## src/rtl/vote_pkg.sv

```systemverilog
// Shared definitions for the vote collector and the downstream majority detector.
package vote_pkg;
  localparam int N_VOTES = 13;
  localparam int VOTE_W  = 4;
  localparam int CNT_W   = $clog2(N_VOTES + 1);

  typedef logic [VOTE_W-1:0] vote_t;

  typedef enum logic [1:0] {
    IDLE,
    FILL,
    FULL
  } vc_state_t;
endpackage

```

## src/rtl/vote_slot_bank.sv

```systemverilog
// Register file of vote slots: one indexed write port, synchronous clear, all slots readable at once.
module vote_slot_bank #(
  parameter int N_VOTES = vote_pkg::N_VOTES,
  parameter int VOTE_W  = vote_pkg::VOTE_W,
  parameter int CNT_W   = vote_pkg::CNT_W
) (
  input  logic                      clk,
  input  logic                      clr,
  input  logic                      we,
  input  logic [CNT_W-1:0]          waddr,
  input  logic [VOTE_W-1:0]         wdata,
  output logic [N_VOTES*VOTE_W-1:0] rdata
);
  import vote_pkg::*;

  genvar gi;
  generate
    for (gi = 0; gi < N_VOTES; gi++) begin : g_slot
      logic [VOTE_W-1:0] slot_reg;

      // Clear wins over a write landing in the same cycle.
      always_ff @(posedge clk) begin
        if (clr) begin
          slot_reg <= '0;
        end else if (we && (waddr == CNT_W'(gi))) begin
          slot_reg <= wdata;
        end
      end

      assign rdata[gi*VOTE_W +: VOTE_W] = slot_reg;
    end
  endgenerate
endmodule

```

## src/rtl/vote_collector.sv

```systemverilog
// Serial-to-parallel vote front end: collects N_VOTES handshaked votes, then holds the frame until acknowledged.
module vote_collector #(
  parameter int N_VOTES = vote_pkg::N_VOTES,
  parameter int VOTE_W  = vote_pkg::VOTE_W,
  parameter int CNT_W   = vote_pkg::CNT_W
) (
  input  logic                      clk,
  input  logic                      rst_n,
  input  logic                      in_valid,
  input  logic [VOTE_W-1:0]         in_data,
  output logic                      in_ready,
  input  logic                      flush,
  output logic                      out_valid,
  output logic [N_VOTES*VOTE_W-1:0] out_data,
  input  logic                      out_ack,
  output logic [CNT_W-1:0]          count
);
  import vote_pkg::*;

  vc_state_t        state_reg, state_next;
  logic [CNT_W-1:0] count_reg, count_next;
  logic             slot_we;
  logic             slot_clr;

  always_ff @(posedge clk) begin
    if (!rst_n) begin
      state_reg <= IDLE;
      count_reg <= '0;
    end else begin
      state_reg <= state_next;
      count_reg <= count_next;
    end
  end

  always_comb begin
    state_next = state_reg;
    count_next = count_reg;
    slot_we    = 1'b0;
    slot_clr   = !rst_n;
    if (flush) begin
      state_next = FILL;
      count_next = '0;
      slot_clr   = 1'b1;
    end else begin
      case (state_reg)
        IDLE: state_next = FILL;
        FILL: begin
          if (in_valid) begin
            slot_we    = 1'b1;
            count_next = CNT_W'(count_reg + 1'b1);
            if (count_reg == CNT_W'(N_VOTES - 1)) begin
              state_next = FULL;
            end
          end
        end
        FULL: begin
          if (out_ack) begin
            state_next = FILL;
            count_next = '0;
          end
        end
        default: state_next = IDLE;
      endcase
    end
  end

  // Handshake outputs depend on the state register only.
  assign in_ready  = (state_reg == FILL);
  assign out_valid = (state_reg == FULL);
  assign count     = count_reg;

  vote_slot_bank #(
    .N_VOTES(N_VOTES),
    .VOTE_W (VOTE_W),
    .CNT_W  (CNT_W)
  ) u_bank (
    .clk  (clk),
    .clr  (slot_clr),
    .we   (slot_we),
    .waddr(count_reg),
    .wdata(in_data),
    .rdata(out_data)
  );
endmodule

```

## config.mk

```make
export PLATFORM = ihp-sg13g2
export DESIGN_NAME = vote_collector
export DESIGN_NICKNAME = d
export VERILOG_FILES = /design/src/rtl/vote_pkg.sv /design/src/rtl/vote_slot_bank.sv /design/src/rtl/vote_collector.sv
export SDC_FILE = /design/constraint.sdc
export NUM_CORES = 1
export LEC_CHECK = 0
export ABC_AREA = 1
export BUFFER_PORTS_ARGS = -buffer_cell sg13g2_buf_1
export CAP_MARGIN = 25
export CORE_MARGIN = 20
export CORE_UTILIZATION = 60
export DETAILED_ROUTE_END_ITERATION = 10
export PLACE_DENSITY = 0.88
export SETUP_SLACK_MARGIN = 0.15
export SLEW_MARGIN = 15
export SYNTH_ARGS = -nofsm -noshare
export SYNTH_HDL_FRONTEND = slang
export SYNTH_SLANG_ARGS = --single-unit
```

## constraint.sdc

```tcl
create_clock -name clk -period 2.6 [get_ports clk]
set_clock_uncertainty 0.2 [all_clocks]
set_input_delay 0.52 -clock clk [delete_from_list [all_inputs] [get_ports clk]]
set_output_delay 0.52 -clock clk [all_outputs]
set_load 0.01 [all_outputs]
```

# [Yosys cells after proc, flatten, opt, wreduce, memory -nomap -nowiden]
# Index checks and enable logic that the tools add are counted.
[op_classes] bitwise=1 n_eq_ne=20 n_reduce_logical=21 muxes=12 add_sub_neg=1
[op_table] op="$eq 4x4->1 const B" count=5
[op_table] op="$eq 4x3->1 const B" count=4
[op_table] op="$logic_and 1x1->1" count=13
[op_table] op="$reduce_and 3->1" count=3
[op_table] op="$eq 4x2->1 const B" count=2
[op_table] op="$mux 4" count=2
[op_table] op="$pmux 4 s2" count=1
[op_table] op="$mux 2" count=3
[op_table] op="$ne 3x2->1 const B" count=2
[op_table] op="$pmux 2 s3" count=1
[op_table] op="$mux 1" count=5
[op_table] op="$add 4x1->4 const B" count=1
[op_table] op="$eq 4x1->1 const B" count=1
[op_table] op="$logic_not 4->1" count=1
[op_table] op="$ne 2x1->1 const B" count=2
[op_table] op="$ne 3x1->1 const B" count=1
[op_table] op="$eq 2x1->1 const B" count=1
[op_table] op="$eq 2x2->1 const B" count=1
[op_table] op="$logic_not 2->1" count=1
[op_table] op="$ne 2x2->1 const B" count=1
[op_table] op="$reduce_bool 2->1" count=1
[op_table] op="$reduce_or 2->1" count=1
[op_table] op="$logic_not 1->1" count=1
[op_table] op="$not 1->1" count=1
[word_totals] in_bits=9 out_inout_bits=58 register_bits=58

# [Logic depth before layout (Yosys ltp)]
# Gate-level depths: netlist of the first run.
[depth] ltp_word=5 ltp_mapped=8 mapped_depth_nobuf=6

# [By module]
# Synthesis of the first run repeated with hierarchy kept, for this count alone.
[hier_totals] cells_unflattened=360 hier_area_um2=5397.8
[modules_own_cells] mod="vote_slot_bank" seq_area_each_um2=2547.4 instances=1 area_per_inst_um2=4779.1 cells_per_inst=316
[modules_own_cells] mod="vote_collector" seq_area_each_um2=293.9 instances=1 area_per_inst_um2=618.7 cells_per_inst=44

# [Worst setup path after synthesis of the first run]
# OpenSTA, ideal clock, no wires.
[synth_path] path_kind="input to register" from="input port in_valid" to="register u_bank.g_slot[11].slot_reg[1]" arrival_ps=1149 stages=7 setup_slack_ps=1134 n_path_buf=2 setup_ps=118 path_cell_list="nand3_1 buf_4 nor3_2 buf_8 nand3_1 nand2_1 nor2b_1"
[synth_between] elab_chain_len=4
[synth_rtl] item="start, declared" line="vote_collector.sv:9" source="input logic in_valid,"
[synth_rtl] item="$mux 1" line="vote_collector.sv:48" source="if (in_valid) begin"
[synth_rtl] item="$mux 1" line="vote_collector.sv:45" source="case (state_reg)"
[synth_rtl] item="$mux 1" line="vote_collector.sv:40" source="if (flush) begin"
[synth_rtl] item="$logic_and 1x1->1" line="vote_slot_bank.sv:25" source="end else if (we && (waddr == CNT_W'(gi))) begin"
[synth_rtl] item="end signal, assigned" line="vote_slot_bank.sv:26" source="slot_reg <= wdata;"
[synth_rtl] item="end, declared" line="vote_slot_bank.sv:19" source="logic [VOTE_W-1:0] slot_reg;"
# No other way between the ends.
# A chain may end at the register's enable or synchronous reset.

# [Worst setup path after layout of the first run]
[layout_path] from="input port in_valid" to="register u_bank.g_slot[10].slot_reg[2]"
[layout_between] elab_chain_len=4
[layout_rtl] item="$mux 1" line="vote_collector.sv:48"
[layout_rtl] item="$mux 1" line="vote_collector.sv:45"
[layout_rtl] item="$mux 1" line="vote_collector.sv:40"
[layout_rtl] item="$logic_and 1x1->1" line="vote_slot_bank.sv:25"
[layout_rtl] item="end signal, assigned" line="vote_slot_bank.sv:26"
[layout_rtl] item="end, declared" line="vote_slot_bank.sv:19"
# No other way between the ends.

==> metrics.md, run 1 <==
| Metric | Value |
|---|---|
| Total wire length | a little over 10000 µm |
| Pleak | between 150 and 200 nW |
| Post-Syn Instances | roughly 350 |
| Fmax | 0.577 GHz |
| # port buffers | between 60 and 70 |
| Initial drt markers | about 140 |
| Setup_tns | 0 ps |
| Top cell by count, worst path | buf_1 |
| Final instance area | ~6700 µm² |
| Cell Area, Placed | around 6300 µm² |
| Post-route ant nets | 0 |
| Post-CTS Setup Bufs | 0 |
| Max cap viols | 0 |
| Metal3 routed WL | between 4000 and 5000 µm |
| H-tree depth | 4 |
| Critical path class | in2reg |
| Share of cells above drive strength 1 | 0.0737 |
| Wire length per cell | 20.2 µm |
| Die width | 136 µm |
| CTS sink cnt | 58 |
| Pre-CTS WS | between 500 and 600 ps |
| TAP cells | 0 |
| DP Wirelength | 7910 µm |
| Bufs on Longest Clock Path | 2 |
| Final nets | slightly above 500 |
| Residual DRC count | 0 |
| Unique masters post-synth | 18 |
| Min setup slack post-route | just under 900 ps |
| Worst EP arrival | between 1500 and 2000 ps |
| RSZ-0062 raised after global routing | false |
| Synthesized area per cell | roughly 16 µm² |
| Pwr Density | 299 nW/µm² |
| TritonCTS Buffers | 17 |
| Min Clock Period, post-route | ~1700 ps |
| Max-fanout violation count | 1 |
| Die Y | approximately 140 µm |
| Area growth from synthesis to layout | 21.8% |
| Via count | 2560 |
| Number of global-route vias before repair | 2453 |
| Pins Over Slew Limit | 0 |
| Sequential fraction of the synthesis area | 0.517 |
| Final setup vio count | 0 |
| Synth Warn # | 1 |
| CP max stage delay | about 280 ps |
| CP endpoint kind | flop |
| # IOs | 67 |
| HP Class | reg2reg |
| Metal2 Wirelength | 5620 µm |
| Initial Util | 0.634 |
| Fin crit share | 0.667 |
| Delay-heaviest family, CP | simple AND/OR/NAND/NOR gates |
| Max FFs per register | 52 |
| Worst-margin pin slew | about 330 ps |
| Row count | 24 |
| Slowest cell on the critical path | nand3_1 |
| Startpoint Class | input port |
| Power Total | ~2 mW |
| Antenna cells | 0 |
| TritonCTS clock tree | built |
| CTS Hold Bufs | 0 |
| Clock transition at path regs | 30 ps |
| First-pass GRT wire length | between 15000 and 20000 µm |
| Largest net degree at the start of global routing | 17 |
| Worst relative slew slack | 0.867 |
| All-Layer GR Usage | 0.0780 |
| #FFs+latches synth | 58 |
| Status | finished, violations left |
| Maximum VDD drop | between 3 and 4 mV |
| GRT overflow | 0 |
| Post-CTS Resized | 0 |
| CP Data Required Time | approximately 2600 ps |
| Placer Congestion | ~0.50 |
| Clock Latency Late Sink | 330 ps |
| Die area | around 18000 µm² |
| Failing checks | fanout limit |
| Hold Fails Final Rpt | 0 |
| Initial antenna violation count | 0 |
| Root buf cell | buf_4 |
| Buf+Inv Stages, Crit Path | 3 |
| Synthesized area | between 5000 and 6000 µm² |
| Critical path cell sequence | buf_1 > nand3_1 > nor3_2 > buf_1 > buf_1 > nand2_2 > nand2b_1 > nor2b_1 |
| Critical path fanouts, max | 7 |
| Pre-antenna DRT Iters | 4 |
| Core box area | 8670 µm² |
| Metal4 WL post-DR | about 320 µm |
| Vias/cell | between 5 and 6 |
| Top Layer Used | Metal4 |
-- worst register-to-register path, stage by stage, from the launching register on --
cell      delay (ps)
dfrbpq_1         190
inv_2             30
nand3_1          250
nor3_2           270
buf_1            180
buf_1            160
nand2_2          100
nand2b_1          60
nor2b_1           90
-- logic make-up after synthesis --
logic type,share of synthesized area
buffers and inverters,0.0703
AOI/OAI and AO/OA,0.0238
other,0.00132
DFF,0.517
and+or+nand+nor,0.388
-- area by class of cell --
type                    count  area (µm²)
fillers                   389        1970
repair buffers             90         653
inverters                  17        96.2
clock buffers              17         392
clock inverters             6        32.7
tie cells                  58         421
flip-flops and latches     58        2840
multi-input cells         256        2260
-- routing by layer --
| layer | global-route usage | vias to the layer above |
|---|---|---|
| Metal1 | - | 1403 |
| Metal2 | 0.209 | 1103 |
| Metal3 | 0.114 | 54 |
| Metal4 | 0 | 0 |
| Metal5 | 0 | - |
-- power by group --
part           total, mW  switching [mW]  internal, mW
registers           1.21         0.00125          1.21
logic             0.0640          0.0465        0.0174
clock network      0.724           0.255         0.470
-- synth_stat cells --
cell	instances	area share
nand2_1	64	0.084
dfrbpq_1	58	0.52
nand3_1	57	0.094
nand2b_1	49	0.081
nor2b_1	48	0.079
inv_1	15	0.015
nand2_2	13	0.026
buf_2	12	0.020
a21oi_1	10	0.017
buf_4	6	0.016
nor3_2	5	0.015
buf_8	4	0.017
nor2_1	4	0.0053
o21ai_1	3	0.0050
inv_2	2	0.0026
nor3_1	2	0.0033
a21o_1	1	0.0023
tiehi	1	0.0013
-- path summary, 6_finish.rpt --
path / startpoint / end / slack [ps] / depth (start not counted)
worst max register to register: state_reg[1] / u_bank.g_slot[10].slot_reg[2] / 940 / 8
worst max-delay path: in_valid / u_bank.g_slot[10].slot_reg[2] / 870 / 8
worst min register to register: u_bank.g_slot[12].slot_reg[2] / u_bank.g_slot[12].slot_reg[2] / 100 / 2
worst min-delay path: u_bank.g_slot[12].slot_reg[2] / u_bank.g_slot[12].slot_reg[2] / 100 / 2
-- per-stage QoR --
| step | util | hold slack [ps] | std cells |
|---|---|---|---|
| after global placement | 0.724 | 89.3 | 479 |
| after detailed placement | 0.724 | 93.3 | 479 |
| after CTS | 0.773 | 103 | 502 |
| final | 0.773 | 98.1 | 502 |
| after global routing | 0.773 | 116 | 502 |
| after floorplan | - | 103 | 411 |
-- cells in the final DEF (no fill, tap or decap) --
cell / netlist / final
a21o_1: 1 / 1
inv_1: 15 / 21
nand2b_1: 49 / 49
nor2_1: 4 / 4
nor2b_1: 48 / 48
nor3_2: 5 / 5
buf_4: 6 / 1
nand2_2: 13 / 13
buf_1: 0 / 90
nor3_1: 2 / 2
a21oi_1: 10 / 10
o21ai_1: 3 / 3
buf_8: 4 / 16
tiehi: 1 / 58
dfrbpq_1: 58 / 58
inv_2: 2 / 2
nand2_1: 64 / 64
nand3_1: 57 / 57
(Power assumes the default switching activity.)
==> run 2, diff against run 1 <==
--- a/config.mk
+++ b/config.mk
@@ -9,9 +9,9 @@
 export BUFFER_PORTS_ARGS = -buffer_cell sg13g2_buf_1
 export CAP_MARGIN = 25
 export CORE_MARGIN = 20
-export CORE_UTILIZATION = 60
+export CORE_UTILIZATION = 55
 export DETAILED_ROUTE_END_ITERATION = 10
-export PLACE_DENSITY = 0.88
+export PLACE_DENSITY = 0.81
 export SETUP_SLACK_MARGIN = 0.15
 export SLEW_MARGIN = 15
 export SYNTH_ARGS = -nofsm -noshare
==> constraint.sdc (replaced) <==
create_clock -name clk -period 1.8 [get_ports clk]
set_clock_uncertainty 0.2 [all_clocks]
set_input_delay 0.36 -clock clk [delete_from_list [all_inputs] [get_ports clk]]
set_output_delay 0.36 -clock clk [all_outputs]
set_load 0.01 [all_outputs]
==> metrics.md, run 2 (synthesized netlist as in run 1, its figures left out) <==
| Metric | Value |
|---|---|
| Fill cell count | 450 (+16%) |
| Critical R2R Launch | count[3] |
| TAP cells | 0 (unchanged) |
| Core box area | 9390 µm² (+8.4%) |
| Number of global-route vias before repair | 2574 (+4.9%) |
| Min setup slack post-route | 342 ps (-524 ps) |
| First-pass GRT wire length | 15800 µm (+4.0%) |
| Stages on the worst setup path | 4 (-4) |
| Critical path cell sequence | inv_1 > nand2_1 > inv_1 > buf_1 |
| Row count | 25 (+4.2%) |
| Worst EP arrival | 900 ps (-840 ps) |
| Buf+Inv Stages, Crit Path | 3 (unchanged) |
| Max-fanout violation count | 1 (unchanged) |
| CP max stage delay | 180 ps (-100 ps) |
| Status | finished, violations left |
| Total wire length | 10100 µm (about the same) |
| Pre-antenna DRT Iters | 4 (unchanged) |
| R2R depth | 7 (-1) |
| Fmax | just under 0.7 GHz |
| Post-route ant nets | 0 (unchanged) |
| Critical Path End | out_valid |
| Clock Latency Late Sink | 330 ps (about the same) |
| Vias/cell | 5.00 (-1.9%) |
| RSZ-0062 raised after global routing | false |
| Commonest cells after routing, fill and taps aside | 102 x buf_1, 64 x nand2_1, 58 x dfrbpq_1, 58 x tiehi, 57 x nand3_1 |
| Die area | 19600 µm² (+6.4%) |
| Min Clock Period, post-route | approximately 1500 ps |
| TritonCTS clock tree | built |
| Antenna cells | 0 (unchanged) |
| Fin crit share | 0.810 |
| All-Layer GR Usage | 0.0747 (-0.00331) |
| Pleak | 195 nW (+23%) |
| Failing checks | fanout limit |
| Share of cells above drive strength 1 | 0.0718 (-0.00186) |
| Final instance area | 6800 µm² (+1.5%) |
| Final setup vio count | 0 (unchanged) |
| CP endpoint kind | output pin |
| Bufs on Longest Clock Path | 2 (unchanged) |
| Via count | 2577 (+0.66%) |
| Pins Over Slew Limit | 0 (unchanged) |
| Commonest non-fill, non-tap cell in the layout | buf_1 |
| Placer Congestion | 0.493 (-0.86%) |
| GRT overflow | 0 (unchanged) |
| Post-CTS Setup Bufs | 0 (unchanged) |
| Area growth from synthesis to layout | 23.7% |
| R2r setup slk | 420 ps (-520 ps) |
| Initial drt markers | 136 (+0.74%) |
| CP Data Required Time | 1240 ps (-1370 ps) |
| H-tree depth | 4 (unchanged) |
| Hold Fails Final Rpt | 0 (unchanged) |
| # port buffers | 66 (unchanged) |
| Pre-CTS WS | 201 ps (-334 ps) |
| Residual DRC count | 0 (unchanged) |
| Final core occ | 0.724 (-0.0486) |
| Delay-heaviest family, CP | buffers and inverters |
| Metal4 WL post-DR | 239 µm (-26%) |
| # IOs | 67 (unchanged) |
| Metal2 Wirelength | 5540 µm (-1.5%) |
| HP Class | in2reg |
| TritonCTS Buffers | 17 (unchanged) |
| Reg-to-reg endpoint | u_bank.g_slot[11].slot_reg[1] |
| Setup_tns | 0 ps (unchanged) |
| Clock transition at path regs | 30 ps (about the same) |
| Slowest cell on the critical path | dfrbpq_1 |
| Pwr Density | 426 nW/µm² (+43%) |
| DP Wirelength | 8010 µm (+1.3%) |
| Initial Util | 0.586 (-0.0489) |
| Critical path fanouts, max | 5 (-2) |
| Metal3 routed WL | 4340 µm (+4.0%) |
| Die Y | 140 µm (+3.1%) |
| Startpoint Class | flop |
| Worst-margin pin slew | 365 ps (+32.2 ps) |
| Top cell by count, worst path | inv_1 |
| Worst relative slew slack | 0.854 (-0.0128) |
| Root buf cell | buf_4 |
| Die width | 140 µm (+3.1%) |
| Max cap viols | 0 (unchanged) |
| Maximum VDD drop | 4.29 mV (+38%) |
| Cell Area, Placed | 6360 µm² (+1.4%) |
| Initial antenna violation count | 0 (unchanged) |
| Final nets | 520 (+2.6%) |
| CTS sink cnt | 58 (unchanged) |
| Wire length per cell | 19.7 µm (-2.5%) |
| Critical path class | reg2out |
| Largest net degree at the start of global routing | 17 (unchanged) |
| CP Launch Point | state_reg[0] |
| Max FFs per register | 52 (unchanged) |
==> run 2: where the power goes <==
| group | internal [mW] | switching, mW |
|---|---|---|
| Sequential | 1.75 | 0.00214 |
| Clock | 0.678 | 0.371 |
| Combinational | 0.0275 | 0.0690 |
| Total | 2.46 | 0.442 |
==> run 2: area by class of cell <==
class / count / area, µm² / area share
repair buffers: 103 / 757 / 0.111
clock buffers: 17 / 392 / 0.0576
tie cells: 58 / 421 / 0.0619
flip-flops and latches: 58 / 2840 / 0.418
clock inverters: 6 / 32.7 / 0.00480
multi-input cells: 256 / 2260 / 0.333
inverters: 17 / 96.2 / 0.0141
==> run 2: metal layers <==
| metal | vias to the layer above | part of all wire | GRT usage |
|---|---|---|---|
| Metal4 | 3 | 0.024 | 0.00143 |
| Metal5 | - | 0.00069 | 0 |
| Metal2 | 1101 | 0.55 | 0.194 |
| Metal3 | 43 | 0.43 | 0.114 |
| Metal1 | 1430 | - | - |
==> run 2: worst register-to-register path: stages (launching register included) <==
cell	delay, ps
dfrbpq_1	220
inv_1	80
nor2_1	210
buf_1	230
buf_1	150
nand3_1	100
nand2_1	50
nor2b_1	30
==> run 2: worst min path at each step <==
stage,depth (start not counted),to,from,slack [ps]
finish,3,u_bank.g_slot[12].slot_reg[3],in_data[3],30
global placement,2,u_bank.g_slot[12].slot_reg[2],u_bank.g_slot[12].slot_reg[2],90
global route,3,u_bank.g_slot[12].slot_reg[1],in_data[1],10
detailed placement,2,u_bank.g_slot[12].slot_reg[1],u_bank.g_slot[12].slot_reg[1],90
CTS,3,u_bank.g_slot[12].slot_reg[3],in_data[3],20
floorplan,2,u_bank.g_slot[12].slot_reg[0],u_bank.g_slot[12].slot_reg[0],100
==> run 2: timing repair <==
action / CTS / global route
gates resized for setup: 0 / 0
hold buffers: 1 / 0
setup endpoints to repair: 0 / 0
endpoints found under the hold margin: 1 / 0
==> run 2: metrics by stage <==
step | instances | power [mW] | hold WS, ps
2_1_floorplan | 411 | 1.84 | 103
3_3_place_gp | 491 | 1.86 | 89.0
3_5_place_dp | 491 | 1.86 | 94.5
4_1_cts | 515 | 2.92 | 18.0
5_1_grt | 515 | 2.98 | 10.0
6_report | 515 | 2.90 | 26.9
==> run 3, diff against run 2 <==
==> constraint.sdc (replaced) <==
create_clock -name clk -period 1.35 [get_ports clk]
set_clock_uncertainty 0.2 [all_clocks]
set_input_delay 0.27 -clock clk [delete_from_list [all_inputs] [get_ports clk]]
set_output_delay 0.27 -clock clk [all_outputs]
set_load 0.01 [all_outputs]
==> metrics.md, run 3 (synthesized netlist as in run 1, its figures left out) <==
| Metric | Value |
|---|---|
| Status | finished, violations left |
| Failing checks | fanout limit |
| Root buf cell | buf_4 |
| Delay-heaviest family, CP | simple AND/OR/NAND/NOR gates |
| Multi-input combinational cell area | 2340 µm² (+3.2%) |
| Final instance area | 7460 µm² (+9.6%) |
| Die Y | 140 µm (unchanged) |
| Top Usage Layer GRT | Metal2 |
| Vias/cell | 5.14 (+2.8%) |
| HP Class | in2reg |
| TAP cells | 0 (unchanged) |
| Max cap viols | 0 (unchanged) |
| CTS sink cnt | 58 (unchanged) |
| # IOs | 67 (unchanged) |
| Die area | 19600 µm² (unchanged) |
| TritonCTS Buffers | 17 (unchanged) |
| Clock Latency Late Sink | 330 ps (about the same) |
| Power Total | 3.91 mW (+35%) |
| Maximum VDD drop | 6.86 mV (+60%) |
| Pins Over Slew Limit | 0 (unchanged) |
| Final setup vio count | 0 (unchanged) |
| First-pass GRT wire length | 17000 µm (+7.5%) |
| Commonest cells after routing, fill and taps aside | 95 x buf_1, 61 x nand2_1, 58 x tiehi |
| Area growth from synthesis to layout | 35.6% |
| RSZ-0062 raised after global routing | true |
| Max-fanout violation count | 1 (unchanged) |
| Max FFs per register | 52 (unchanged) |
| Worst EP arrival | 1290 ps (+390 ps) |
| Core box area | 9390 µm² (unchanged) |
| Pre-CTS WS | -38.5 ps (-239 ps) |
| Number of global-route vias before repair | 2703 (+5.0%) |
| Cell Area, Placed | 6540 µm² (+2.8%) |
| Residual DRC count | 0 (unchanged) |
| Placer Congestion | 0.497 (+0.71%) |
| Hold Fails Final Rpt | 0 (unchanged) |
| Fmax | between 0.7 and 0.8 GHz |
| Hold_ws | 83.1 ps (+56.2 ps) |
| Pwr Density | 525 nW/µm² (+23%) |
| Top cell by count, worst path | nand3_1 |
| Metal4 Use GR | 0.00215 (+0.000716) |
| # port buffers | 66 (unchanged) |
| Startpoint Class | flop |
| Critical path class | reg2reg |
| H-tree depth | 4 (unchanged) |
| Critical path fanouts, max | 5 (unchanged) |
| Share of cells above drive strength 1 | 0.180 (+0.108) |
| Min setup slack post-route | 71.1 ps (-271 ps) |
| Storage cell area | 2850 µm² (+0.19%) |
| Grt Metal3 use | 0.112 (-0.00180) |
| Via count | 2824 (+9.6%) |
| Antenna cells | 0 (unchanged) |
| Fill cell count | 378 (-16%) |
| CP max stage delay | 200 ps (+20 ps) |
| Pre-antenna DRT Iters | 4 (unchanged) |
| Largest net degree at the start of global routing | 17 (unchanged) |
| Worst-margin pin slew | 273 ps (-91.8 ps) |
| TritonCTS clock tree | built |
| Fin crit share | 0.947 |
| Final nets | 554 (+6.5%) |
| Initial Util | 0.586 (unchanged) |
| Buf+Inv Stages, Crit Path | 4 (+1) |
| CP endpoint kind | flop |
| Row count | 25 (unchanged) |
| GRT overflow | 0 (unchanged) |
| Pleak | 174 nW (-11%) |
| Post-route ant nets | 0 (unchanged) |
| Initial antenna violation count | 0 (unchanged) |
| Setup_tns | 0 ps (unchanged) |
| Worst relative slew slack | 0.891 (+0.0366) |
| CP Data Required Time | 1360 ps (+120 ps) |
| Die width | 140 µm (unchanged) |
| Critical path cell sequence | inv_2 > nand3_1 > buf_4 > nor3_2 > buf_2 > buf_1 > nand3_1 > nand2_1 > nor2b_1 |
| Min Clock Period, post-route | 1280 ps |
| Total wire length | 11500 µm (+13%) |
| Slowest cell on the critical path | dfrbpq_2 |
| Metal2 usage | 0.213 (+0.0191) |
| Bufs on Longest Clock Path | 2 (unchanged) |
| Commonest non-fill, non-tap cell in the layout | buf_1 |
| DP Wirelength | 8230 µm (+2.8%) |
| Initial drt markers | 173 (+27%) |
| All-Layer GR Usage | 0.0784 (+0.00376) |
| Clock transition at path regs | 30 ps (about the same) |
| Wire length per cell | 20.9 µm (+6.3%) |
## run 3: cell count changes in the layout (fill, tap and decap cells not counted), moves of 4 or more
cell | before | now
nor2b_2 | 0 | 13
dlygate4sd3_1 | 1 | 6
buf_1 | 102 | 95
nor2_2 | 0 | 4
nor2b_1 | 48 | 35
buf_2 | 0 | 20
nor2_1 | 4 | 0
buf_8 | 16 | 29
## run 3: final timing paths
kind,startpoint,cells past startpoint,slack [ps],to
setup reg to reg,state_reg[1],9,70,u_bank.g_slot[3].slot_reg[3]
hold reg to reg,u_bank.g_slot[12].slot_reg[3],2,100,u_bank.g_slot[12].slot_reg[3]
setup / recovery,state_reg[1],9,70,u_bank.g_slot[3].slot_reg[3]
hold / removal,flush,3,80,state_reg[0]
## run 3: worst min-delay path: cells and delay by family
family | cells | cell delay, ps
AOI/OAI and AO/OA | 2 | 160
buffers and inverters | 1 | 150
## run 3: cell type report
| class | instances | area share |
|---|---|---|
| inverters | 17 | 0.0146 |
| flip-flops and latches | 58 | 0.382 |
| clock inverters | 6 | 0.00438 |
| multi-input cells | 256 | 0.313 |
| repair buffers | 137 | 0.177 |
| tie cells | 58 | 0.0565 |
| clock buffers | 17 | 0.0526 |
## run 3: what timing repair did
action,in CTS,in global routing
pin swaps,2,6
hold buffers,6,0
setup buffers,11,12
endpoints found under the hold margin,6,0
endpoints found under the setup margin,40,60
gates resized for setup,18,36
## run 3: layer usage
metal	vias up	wire length [µm]
Metal4	0	601
Metal1	1496	-
Metal2	1220	6300
Metal5	-	0
Metal3	108	4570
## run 3: power by group
| group | internal [mW] | total (mW) | switching (mW) |
|---|---|---|---|
| combinational | 0.0721 | 0.177 | 0.105 |
| clock | 0.903 | 1.40 | 0.496 |
| sequential | 2.33 | 2.34 | 0.00339 |
## run 3: per-stage QoR
stage | instances | util
floorplan | 411 | -
global placement | 497 | 0.696
detailed placement | 497 | 0.696
CTS | 537 | 0.765
global route | 549 | 0.794
finish | 549 | 0.794
